**src/rtl/regfile_wb_arbiter.sv**
```systemverilog
// Write-back arbiter sharing the register-file write port between ALU and load streams, plus busy scoreboard.
// Optional macro REGWB_ZERO_GUARD_EN hardwires register 0 as zero (no write strobe, never busy).
module regfile_wb_arbiter #(
    parameter int NREG = 32,
    parameter int DW   = 32
) (
    input  logic          clk,
    input  logic          reset,
    input  logic          alu_valid,
    input  logic [4:0]    alu_reg,
    input  logic [DW-1:0] alu_data,
    output logic          alu_ready,
    input  logic          mem_valid,
    input  logic [4:0]    mem_reg,
    input  logic [DW-1:0] mem_data,
    output logic          mem_ready,
    input  logic          issue_valid,
    input  logic [4:0]    issue_reg,
    input  logic [4:0]    Read_register1,
    input  logic [4:0]    Read_register2,
    output logic          rs1_busy,
    output logic          rs2_busy,
    output logic          RegWrite,
    output logic [4:0]    Write_register,
    output logic [DW-1:0] Write_data
);

    localparam logic LG_ALU = 1'b0;
    localparam logic LG_MEM = 1'b1;

    logic            last_grant_q, last_grant_d;
    logic            regwrite_q, regwrite_d;
    logic [4:0]      write_register_q, write_register_d;
    logic [DW-1:0]   write_data_q, write_data_d;
    logic [NREG-1:0] busy_q, busy_d;

    logic            grant_alu, grant_mem, xfer, wr_en, set_en;
    logic [4:0]      win_reg;
    logic [DW-1:0]   win_data;

    // Tie goes to whichever requester did not win the previous transfer.
    always_comb begin
        grant_alu = !reset && alu_valid && (!mem_valid || (last_grant_q == LG_MEM));
        grant_mem = !reset && mem_valid && (!alu_valid || (last_grant_q == LG_ALU));
        xfer      = grant_alu || grant_mem;
        win_reg   = grant_alu ? alu_reg  : mem_reg;
        win_data  = grant_alu ? alu_data : mem_data;
`ifdef REGWB_ZERO_GUARD_EN
        wr_en     = xfer && (win_reg != 5'd0);
        set_en    = issue_valid && (issue_reg != 5'd0);
`else
        wr_en     = xfer;
        set_en    = issue_valid;
`endif
    end

    assign alu_ready = grant_alu;
    assign mem_ready = grant_mem;

    always_comb begin
        last_grant_d     = last_grant_q;
        regwrite_d       = wr_en;
        write_register_d = write_register_q;
        write_data_d     = write_data_q;
        busy_d           = busy_q;
        if (xfer) begin
            last_grant_d     = grant_alu ? LG_ALU : LG_MEM;
            busy_d[win_reg]  = 1'b0;
        end
        if (wr_en) begin
            write_register_d = win_reg;
            write_data_d     = win_data;
        end
        // Applied after the clear so a new producer on the same index stays outstanding.
        if (set_en) begin
            busy_d[issue_reg] = 1'b1;
        end
    end

    always_ff @(posedge clk) begin
        if (reset) begin
            last_grant_q     <= LG_MEM;
            regwrite_q       <= 1'b0;
            write_register_q <= 5'd0;
            write_data_q     <= '0;
            busy_q           <= '0;
        end else begin
            last_grant_q     <= last_grant_d;
            regwrite_q       <= regwrite_d;
            write_register_q <= write_register_d;
            write_data_q     <= write_data_d;
            busy_q           <= busy_d;
        end
    end

    assign RegWrite       = regwrite_q;
    assign Write_register = write_register_q;
    assign Write_data     = write_data_q;

`ifdef REGWB_ZERO_GUARD_EN
    assign rs1_busy = busy_q[Read_register1] && (Read_register1 != 5'd0);
    assign rs2_busy = busy_q[Read_register2] && (Read_register2 != 5'd0);
`else
    assign rs1_busy = busy_q[Read_register1];
    assign rs2_busy = busy_q[Read_register2];
`endif

endmodule
```
**config.mk**
```make
export PLATFORM = ihp-sg13g2
export DESIGN_NAME = regfile_wb_arbiter
export DESIGN_NICKNAME = d
export VERILOG_FILES = /design/src/rtl/regfile_wb_arbiter.sv
export SDC_FILE = /design/constraint.sdc
export NUM_CORES = 1
export LEC_CHECK = 0
export BUFFER_PORTS_ARGS = -buffer_cell sg13g2_buf_2
export CORE_ASPECT_RATIO = 1.5
export CORE_MARGIN = 20
export CORE_UTILIZATION = 49
export DETAILED_ROUTE_END_ITERATION = 7
export GPL_ROUTABILITY_DRIVEN = 1
export PLACE_DENSITY = 0.79
export SLEW_MARGIN = 20
export SYNTH_ARGS = -nofsm -noshare
export SYNTH_HDL_FRONTEND = slang
export SYNTH_SLANG_ARGS = --single-unit
```
**constraint.sdc**
```tcl
create_clock -name clk -period 1.1 [get_ports clk]
set_input_delay 0.11 -clock clk [delete_from_list [all_inputs] [get_ports clk]]
set_output_delay 0.11 -clock clk [all_outputs]
set_load 0.05 [all_outputs]
```
**ihp-sg13g2_excerpts/config.mk**
```make
# From ihp-sg13g2/config.mk (excerpt)
# A value set with ?= is a default, which the design's own settings replace.
export DONT_USE_CELLS += \
sg13g2_lgcp_1 \
sg13g2_sighold \
sg13g2_slgcp_1 \
sg13g2_dfrbp_2
export IO_PLACER_V ?= Metal2
export IO_PLACER_H ?= Metal3
export MIN_ROUTING_LAYER    ?= Metal2
export MAX_ROUTING_LAYER    ?= Metal5
```
**ihp-sg13g2_excerpts/tech.lef**
```lef
# From ihp-sg13g2/lef/sg13g2_tech.lef (excerpt)
LAYER Metal2
  TYPE ROUTING ;
  DIRECTION VERTICAL ;
  PITCH 0.48 ;
  WIDTH 0.20 ;
END Metal2
LAYER Metal3
  TYPE ROUTING ;
  DIRECTION HORIZONTAL ;
  PITCH 0.42 ;
  WIDTH 0.20 ;
END Metal3
LAYER Metal4
  TYPE ROUTING ;
  DIRECTION VERTICAL ;
  PITCH 0.48 ;
  WIDTH 0.20 ;
END Metal4
LAYER Metal5
  TYPE ROUTING ;
  DIRECTION HORIZONTAL ;
  PITCH 0.42 ;
  WIDTH 0.20 ;
END Metal5
# From ihp-sg13g2/lef/sg13g2_stdcell.lef (excerpt)
SITE CoreSite
  CLASS CORE ;
  SIZE 0.48 BY 3.78 ;
END CoreSite
```
**ihp-sg13g2_excerpts/setRC.tcl**
```tcl
# From ihp-sg13g2/setRC.tcl (excerpt)
# kohm/um and pF/um, for estimates until the routed wires are extracted.
set_layer_rc -layer Metal2 -resistance 2.53519E-03 -capacitance 1.69121E-04
set_layer_rc -layer Metal3 -resistance 1.54329E-03 -capacitance 1.82832E-04
set_layer_rc -layer Metal4 -resistance 6.31424E-04 -capacitance 1.66454E-04
set_layer_rc -layer Metal5 -resistance 6.84051E-04 -capacitance 8.57431E-05
set_wire_rc -signal -resistance 2.07259E-03 -capacitance 1.73072E-04
set_wire_rc -clock -resistance 2.48603E-03 -capacitance 1.44812E-04
```
**ihp-sg13g2_excerpts/cells.lib**
```liberty
/* Excerpt of the cell library that the flow read, with its values unchanged. It holds, for a
   selection of cell families, the type with the most total area after synthesis of run 1. Some
   cells of the worst setup path after layout of run 1 are included. Delay tables are given for some
   arcs of that path. The other tables are samples, cut to their first index points. Other cells,
   attributes and tables are omitted. */
/* ihp-sg13g2/lib/sg13g2_stdcell_typ_1p20V_25C.lib */
library (sg13g2_stdcell_typ_1p20V_25C) {
  delay_model : table_lookup;
  capacitive_load_unit (1,pf);
  leakage_power_unit : "1pW";
  time_unit : "1ns";
  voltage_unit : "1V";
  nom_temperature : 25;
  nom_voltage : 1.2;
  operating_conditions (sg13g2_stdcell_typ_1p20V_25C) {
    process : 1;
    temperature : 25;
    voltage : 1.2;
  }
  lu_table_template (TIMING_DELAY_7x7ds1) {
    variable_1 : input_net_transition;
    variable_2 : total_output_net_capacitance;
  }
  power_lut_template (passive_POWER_7x1ds1) {
    variable_1 : input_transition_time;
  }
  cell (sg13g2_a21o_1) {
    area : 12.7008;
    cell_leakage_power : 158.296;
    pin (X) {
      direction : "output";
      function : "((A1*A2)+B1)";
      max_capacitance : 0.3;
    }
    pin (A1) {
      direction : "input";
      capacitance : 0.00271758;
      rise_capacitance : 0.00270998;
      fall_capacitance : 0.00272519;
    }
    pin (A2) {
      direction : "input";
      capacitance : 0.00280734;
      rise_capacitance : 0.00285139;
      fall_capacitance : 0.00276328;
    }
    pin (B1) {
      direction : "input";
      capacitance : 0.00263163;
      rise_capacitance : 0.00269596;
      fall_capacitance : 0.00256731;
    }
  }
  cell (sg13g2_dfrbpq_1) {
    area : 48.9888;
    cell_leakage_power : 510.516;
    pin (Q) {
      direction : "output";
      function : "IQ";
      max_capacitance : 0.3;
      timing () {
        related_pin : "CLK";
        timing_sense : non_unate;
        timing_type : rising_edge;
        cell_rise (TIMING_DELAY_7x7ds1) {
          index_1 ("0.0186, 0.0966, 0.174, 0.3294, 0.6408, 1.263, 2.5074");
          index_2 ("0.001, 0.0234, 0.039, 0.0648, 0.108, 0.18, 0.3");
          values ( \
            "0.156312, 0.221556, 0.264872, 0.336742, 0.456284, 0.655461, 0.98727", \
            "0.193883, 0.259702, 0.303134, 0.374646, 0.494267, 0.693571, 1.02603", \
            "0.219552, 0.28525, 0.328671, 0.400172, 0.519756, 0.718981, 1.05283", \
            "0.258003, 0.323679, 0.367198, 0.438686, 0.558207, 0.75734, 1.0894", \
            "0.313349, 0.378983, 0.422406, 0.494019, 0.613563, 0.812697, 1.14462", \
            "0.389671, 0.455303, 0.498808, 0.570266, 0.689911, 0.889149, 1.22102", \
            "0.492522, 0.55849, 0.601935, 0.673454, 0.793027, 0.992345, 1.32417" \
          );
        }
      }
    }
    pin (CLK) {
      direction : "input";
      capacitance : 0.00276968;
      rise_capacitance : 0.00296935;
      fall_capacitance : 0.00253673;
      internal_power () {
        rise_power (passive_POWER_7x1ds1) {
          index_1 ("0.0186, 0.0966");
          values ( \
            "0.0110468, 0.0106605" \
          );
        }
      }
    }
    pin (D) {
      direction : "input";
      capacitance : 0.00141962;
      rise_capacitance : 0.00140953;
      fall_capacitance : 0.00142972;
    }
    pin (RESET_B) {
      direction : "input";
      capacitance : 0.00508666;
      rise_capacitance : 0.00509659;
      fall_capacitance : 0.00507838;
    }
    ff (IQ,IQN) {
      clear : "RESET_B'";
      clocked_on : "CLK";
      next_state : "D";
    }
  }
  cell (sg13g2_mux2_1) {
    area : 18.144;
    cell_leakage_power : 246.339;
    pin (X) {
      direction : "output";
      function : "(!S*A0)+(S*A1)";
      max_capacitance : 0.3;
    }
    pin (A0) {
      direction : "input";
      capacitance : 0.00278055;
      rise_capacitance : 0.00282301;
      fall_capacitance : 0.00273808;
    }
    pin (A1) {
      direction : "input";
      capacitance : 0.00288461;
      rise_capacitance : 0.0029269;
      fall_capacitance : 0.00284232;
    }
    pin (S) {
      direction : "input";
      capacitance : 0.00505031;
      rise_capacitance : 0.00509659;
      fall_capacitance : 0.00500403;
    }
  }
  cell (sg13g2_nand2_1) {
    area : 7.2576;
    cell_leakage_power : 81.2456;
    pin (Y) {
      direction : "output";
      function : "!(A*B)";
      max_capacitance : 0.3;
    }
    pin (A) {
      direction : "input";
      capacitance : 0.00288593;
      rise_capacitance : 0.00292764;
      fall_capacitance : 0.00284422;
    }
    pin (B) {
      direction : "input";
      capacitance : 0.00297812;
      rise_capacitance : 0.00309603;
      fall_capacitance : 0.0028602;
    }
  }
  cell (sg13g2_nor2_1) {
    area : 7.2576;
    cell_leakage_power : 82.9235;
    pin (Y) {
      direction : "output";
      function : "!(A+B)";
      max_capacitance : 0.3;
    }
    pin (A) {
      direction : "input";
      capacitance : 0.00304068;
      rise_capacitance : 0.00301218;
      fall_capacitance : 0.00306918;
    }
    pin (B) {
      direction : "input";
      capacitance : 0.00291906;
      rise_capacitance : 0.00299277;
      fall_capacitance : 0.00284534;
    }
  }
  cell (sg13g2_nor4_2) {
    area : 21.7728;
    pin (Y) {
      direction : "output";
      function : "!(A+B+C+D)";
      max_capacitance : 0.6;
      timing () {
        related_pin : "D";
        timing_sense : negative_unate;
        timing_type : combinational;
        cell_rise (TIMING_DELAY_7x7ds1) {
          index_1 ("0.0186, 0.0966, 0.174, 0.3294, 0.6408, 1.263, 2.5074");
          index_2 ("0.001, 0.0468, 0.078, 0.1296, 0.216, 0.36, 0.6");
          values ( \
            "0.0622659, 0.339914, 0.524625, 0.829638, 1.33947, 2.18925, 3.60652", \
            "0.0865372, 0.365531, 0.550956, 0.856861, 1.36738, 2.21835, 3.6346", \
            "0.10441, 0.392836, 0.578081, 0.88404, 1.39485, 2.24543, 3.66182", \
            "0.129409, 0.45039, 0.636735, 0.941819, 1.453, 2.30386, 3.72115", \
            "0.166101, 0.55329, 0.753328, 1.06395, 1.57442, 2.42375, 3.84058", \
            "0.220015, 0.705173, 0.942359, 1.28658, 1.81679, 2.66525, 4.07752", \
            "0.301002, 0.919793, 1.21571, 1.63282, 2.23821, 3.14494, 4.57077" \
          );
        }
      }
    }
    pin (A) {
      direction : "input";
      capacitance : 0.00575888;
      rise_capacitance : 0.00569235;
      fall_capacitance : 0.0058254;
    }
    pin (B) {
      direction : "input";
      capacitance : 0.00571716;
      rise_capacitance : 0.00569981;
      fall_capacitance : 0.0057345;
    }
    pin (C) {
      direction : "input";
      capacitance : 0.00567206;
      rise_capacitance : 0.00570015;
      fall_capacitance : 0.00564397;
    }
    pin (D) {
      direction : "input";
      capacitance : 0.00553397;
      rise_capacitance : 0.00571868;
      fall_capacitance : 0.00534926;
    }
  }
}
```
* Use of the excerpt's cells after synthesis of run 1 *
cells by type
  cell type         count  total area (µm²)
  dfrbpq_1          71     3478.2
  mux2_1            42     762.0
  nor2_1            78     566.1
  a21o_1            32     406.4
  nand2_1           34     246.8
  other types (24)  234    2676.1
  total             491    8135.6

* Worst setup path after layout of run 1, arc by arc *
With extracted wires. A load is pins plus wire; the timer also models wire resistance, so a delay can differ from the table's value at that load.

start of the path
  kind = reg-to-output
  launch clock arrival = 0.3049 ns

arcs
  cell type  arc       edge in and out  wire delay to the input (ns)  input transition (ns)  fanout  load (pF)  arc delay (ns)  output arrival (ns)
  dfrbpq_1   CLK to Q  rise to rise     0.0000                        0.0276                 2       0.0077     0.1802          0.4851
  inv_1      A to Y    rise to fall     0.0001                        0.0414                 2       0.0118     0.0545          0.5397
  mux4_1     A3 to X   fall to fall     0.0001                        0.0455                 1       0.0061     0.2005          0.7403
  o21ai_1    A2 to Y   fall to rise     0.0001                        0.0469                 1       0.0117     0.1456          0.8860
  nor3_1     C to Y    rise to fall     0.0003                        0.1474                 1       0.0060     0.0749          0.9612
  nor4_2     D to Y    fall to rise     0.0000                        0.0498                 1       0.0058     0.1008          1.0620
  buf_4      A to X    rise to rise     0.0001                        0.1107                 1       0.0534     0.1612          1.2233

at the end point
  arrival = 1.2240 ns
  data required time = 0.9900 ns
  slack = -0.2340 ns

==> metrics.csv, run 1 <==
metric;value;unit
status;complete, but fails checks;
violations;max-fanout violations, negative setup slack;
final_cells;789;
hold_ws;0.0743;ns
p_per_area;682;mW/mm^2
worst_setup_path_start_kind;flip-flop;
metal3_length;8920;um
utilization;71.5;%
finalPower;0.00791;W
areaGrowthSynthToFinish;42.6;%
place_congestion;0.640;
cts_num_sinks;71;
placementRows;41;
cp.arrival;1.22;ns
die-area;0.0287;mm^2
clock_latency;0.30;ns
coreArea;0.0162;mm^2
gr-usage-metal3;14.2;%
grt_start_max_net_pins;17;
timing.slew.headroom;89.0;%
grt_pass1_wl;32000;um
crit_buf_inv;2;
synth_largest_area_cell;dfrbpq_1;
grt_usage;10.2;%
peakVddDrop;11300;uV
top_usage_layer;Metal2;
grt_pass1_vias;4443;
nets;876;
ys.flop_type;dfrbpq_1;
initial_core_util;50.2;%
rsz0062_at_grt;yes;
drtPass1Iterations;4;
drcViolationCount;0;
p_leak;382;nW
diodes;0;
cpPeakStageDelay;0.20;ns
metal2_usage;28.0;%
ys_seq_area_share;42.8;%
r2r_cells;10;
vias_per_cell;5.83;
maxCapViolations;0;
synth.distinct_cells;29;
cp_slowest_cell;mux4_1;
holdPathEnd;busy_q[30];
r2r-end;busy_q[28];
drv_fanout;1;
ys_warn_count;1;
synth_top_area_share;42.8;%
ant_nets;0;
cp-end-kind;primary output;
reg2reg_from;last_grant_q;
crit_fanout;2;
die_y;198;um
synth_seq_cells;71;
grt-ovfl-total;0;
finalSetupViolations;33;
port_buffers;135;
hp-start;issue_reg[0];
fin_crit;1.33;ns
tightest_slew;0.275;ns
n_fill_cell;734;
cp_cell_sequence;inv_1 > mux4_1 > o21ai_1 > nor3_1 > nor4_2 > buf_4;
ys_top_cells_by_count;nor2_1, dfrbpq_1, nor3_1, mux2_1, inv_1;
dpl.cell_count;743;
min_path_type;in -> reg;
setup_ws;-0.234;ns
wl_metal2;11400;um
wl_metal4;1290;um
path_clk_slew;0.03;ns
slew_viol_final;0;
place_area;0.0103;mm^2
drt-total-wl;21700;um
fp.dieW;145;um
drt_iter0_drc;277;
syn_area;0.00814;mm^2
worst-setup-path-type;reg -> out;
cts_tree;built;
tap_cells;0;
max_freq;750;MHz
synthTopCellsByArea;dfrbpq_1, mux2_1, mux4_1, nor2_1, nor3_1;
use_metal4;0.292;%
min_period_over_period;121;%
cts_hold_buffers;0;
worst-endpoint-required;0.99;ns
antenna_found_initial;0;
hold_path_depth;4;
critPathTopFamily;buffers and inverters;
hold_viol_final;0;
clockBufferDepth;2;
r2r_slack;-0.11;ns
vias;4598;
wl_per_cell;27.4;um
htreeDepth;4;
synth_most_common_cell;nor2_1;
io_pins;136;
layout-drive-gt1-share;29.4;%
skew;0.0216;ns
avgSynthCellArea;16.6;um^2
fin_area;0.0116;mm^2
cts_root_buf;buf_8;
dpl.hpwl;16900;um
cts_buffers;17;
synth_cells;491;
==> worst reg2reg max path, stage delays in order, from the launching register on <==
cell	delay [ns]
dfrbpq_2	0.19
nor2b_2	0.06
buf_2	0.09
buf_8	0.08
buf_8	0.07
or4_1	0.18
a21oi_2	0.08
buf_8	0.10
buf_1	0.08
a21o_1	0.11
a21oi_1	0.06
==> power by group <==
part           total [W]  switching, W  internal, W
Sequential       0.00368     0.0000425      0.00364
Combinational    0.00114      0.000630     0.000510
Clock            0.00310      0.000897      0.00220
==> layout make-up <==
cell class              instances  area (um^2)  share of cell area, %
clock buffers                  17          749                   6.46
multi-input cells             345         4190                   36.1
repair buffers                235         2390                   20.6
tie cells                      71          515                   4.44
inverters                      41          225                   1.94
clock inverters                 9         49.0                  0.422
flip-flops and latches         71         3480                   30.0
==> per-layer routing <==
| metal | up-vias | part of all wire, % |
|---|---|---|
| Metal1 | 2281 | - |
| Metal2 | 2118 | 53 |
| Metal3 | 199 | 41 |
| Metal4 | 0 | 6.0 |
| Metal5 | - | 0 |
==> placed cells by master, fill, tap and decap left out, drive strengths merged <==
cell and n:
a21o 32, a21oi 39, a221oi 4, a22oi 4, and2 5, and3 3
buf 252, dfrbpq 71, inv 50, mux2 42, mux4 16, nand2 34
nand2b 2, nand3 5, nand4 4, nor2 79, nor2b 12, nor3 45
nor4 2, o21ai 13, or4 4, tiehi 71
==> flip-flops by register name, summed over array words and instances, names as in the netlist <==
signal and count:
RegWrite 1, Write_data 32, Write_register 5, busy_q 32, last_grant_q 1
==> worst max path at each step <==
stage / cells past startpoint / slack [ns] / end / startpoint
floorplan: 5 / 0.005 / rs1_busy / Read_register1[0]
global placement: 8 / -0.09 / busy_q[15] / mem_valid
detailed placement: 8 / -0.17 / busy_q[27] / reset
CTS: 6 / -0.25 / rs1_busy / busy_q[3]
global route: 6 / -0.38 / rs1_busy / busy_q[3]
finish: 6 / -0.23 / rs1_busy / busy_q[3]
==> cells by family after synthesis <==
kind of cell	count (synthesis)	share of synthesized area (%)
and+or+nand+nor	195	20.0
AOI/OAI and AO/OA	92	13.1
buffers and inverters	74	7.23
DFF	71	42.8
muxes	58	16.9
other	1	0.0892
==> metrics by stage <==
stage | TNS [ns] | worst slack [ns]
after global placement | -4.20 | -0.0923
after global routing | -2.54 | -0.382
after detailed placement | -7.91 | -0.174
after CTS | -0.979 | -0.250
final | -1.85 | -0.234
after floorplan | 0 | 0.00534
==> repair_timing <==
| action | in CTS | in global routing |
|---|---|---|
| setup endpoints to repair | 55 | 38 |
| pin swaps | 53 | 27 |
| setup buffers | 9 | 13 |
| resized for setup | 19 | 19 |
No activity file was read; power rests on OpenSTA's default activity.
==> run 2, diff against run 1 <==
CORE_ASPECT_RATIO = 1.1   (was 1.5)
CORE_UTILIZATION = 30   (was 49)
PLACE_DENSITY = 0.53   (was 0.79)
==> metrics.csv, run 2 (same netlist as run 1, synthesis figures left out) <==
metric;value;unit
holdPathEnd;Write_data[1];
vias;4200;
worst-setup-path-type;reg -> out;
cpPeakStageDelay;0.19;ns
multi_input_area;0.00429;mm^2
place_congestion;0.579;
cts_hold_buffers;0;
utilization;45.3;%
reg2reg_from;last_grant_q;
initial_core_util;31.3;%
hold_viol_final;0;
min_period_over_period;118;%
diodes;0;
grt_start_max_net_pins;17;
mostFrequentLayoutCell;buf_2;
top_usage_layer;Metal2;
cp_slowest_cell;dfrbpq_2;
timing.slew.headroom;90.1;%
io_pins;136;
die-area;0.0419;mm^2
cp_cell_sequence;inv_1 > mux4_1 > o21ai_1 > nor3_2 > nor4_2 > buf_8;
p_per_area;677;mW/mm^2
rsz0062_at_grt;yes;
areaGrowthSynthToFinish;44.8;%
r2r_slack;-0.03;ns
min_path_type;in -> reg;
maxCapViolations;0;
use_metal4;0;%
wl_metal2;11400;um
max_freq;771;MHz
final_cell_mix;buf_2, tiehi, buf_1;
pre_cts_ws;-0.123;ns
metal2_usage;16.7;%
port_buffers;135;
p_leak;962;nW
slew_viol_final;0;
grt_usage;6.61;%
htreeDepth;4;
fp.dieW;197;um
antenna_found_initial;0;
worst_setup_path_start_kind;flip-flop;
drv_fanout;1;
metal3_length;9150;um
vias_per_cell;5.31;
cp.arrival;1.19;ns
cts_buffers;17;
gr-usage-metal3;10.4;%
status;complete, but fails checks;
grt-ovfl-total;0;
clockBufferDepth;2;
drtPass1Iterations;4;
n_fill_cell;1613;
worst-endpoint-required;0.99;ns
dpl.hpwl;16500;um
drt-total-wl;20800;um
cts_num_sinks;71;
r2r-end;busy_q[30];
placementRows;44;
finalSetupViolations;20;
wl_per_cell;26.2;um
r2r_cells;9;
grt_pass1_wl;30900;um
cts_root_buf;buf_8;
coreArea;0.0260;mm^2
hp-start;reset;
regArea;0.00349;mm^2
peakVddDrop;11000;uV
cp-end-kind;primary output;
layout-drive-gt1-share;33.8;%
cts_tree;built;
hold_path_depth;3;
drt_iter0_drc;165;
ant_nets;0;
wl_metal4;223;um
fin_crit;1.30;ns
clock_latency;0.29;ns
tightest_slew;0.249;ns
setup_ws;-0.197;ns
violations;max-fanout violations, negative setup slack;
grt_pass1_vias;4423;
nets;878;
skew;0.00322;ns
crit_fanout;2;
die_y;213;um
path_clk_slew;0.03;ns
drcViolationCount;0;
tap_cells;0;
## run 2: repair_timing
| item | in CTS | in global routing |
|---|---|---|
| setup buffers | 7 | 10 |
| resized for setup | 22 | 56 |
| pin swaps | 45 | 41 |
| setup endpoints to repair | 51 | 40 |
## run 2: worst max-delay path by stage
stage / startpoint / end / slack, ns / cells after the start
final: busy_q[1] / rs1_busy / -0.20 / 6
after global routing: busy_q[2] / rs1_busy / -0.29 / 6
after CTS: busy_q[3] / rs1_busy / -0.22 / 6
after detailed placement: reset / busy_q[13] / -0.12 / 6
after global placement: reset / busy_q[15] / -0.12 / 6
after floorplan: Read_register1[0] / rs1_busy / 0.005 / 5
## run 2: power breakdown
part           switching (W)  total [W]  internal (W)
Sequential         0.0000407    0.00368       0.00364
Combinational       0.000618    0.00115      0.000529
Clock               0.000950    0.00315       0.00220
Total                0.00161    0.00797       0.00637
## run 2: through the flow
stage | instances | hold WS (ns) | power, W | cell area [um^2] | setup TNS, ns
2_1_floorplan | 561 | 0.243 | 0.00435 | 8670 | 0
3_3_place_gp | 750 | 0.298 | 0.00474 | 10400 | -2.96
3_5_place_dp | 750 | 0.304 | 0.00475 | 10400 | -4.59
4_1_cts | 783 | 0.0584 | 0.00797 | 11400 | -0.596
5_1_grt | 791 | 0.0771 | 0.00823 | 11800 | -2.80
6_report | 791 | 0.0888 | 0.00797 | 11800 | -0.583
## run 2: worst max-delay path: cells and delay by family (launching register included)
family | cells | cell delay, ns
buffers and inverters | 2 | 0.17
multiplexers | 1 | 0.18
AO/OA/AOI/OAI | 1 | 0.16
AND/OR/NAND/NOR | 2 | 0.19
flip-flops | 1 | 0.19
## run 2: layout make-up
class	count	share of cell area (%)
Timing Repair Buffer	237	20.9
Inverter	41	1.96
Multi-Input combinational cell	345	36.4
Clock buffer	17	6.36
Tie cell	71	4.37
Sequential cell	71	29.7
Clock inverter	9	0.416
## run 2: per-layer routing
metal / vias up / share of wire, %
Metal5: - / 0
Metal4: 0 / 1.1
Metal1: 2281 / -
Metal3: 40 / 44
Metal2: 1879 / 55
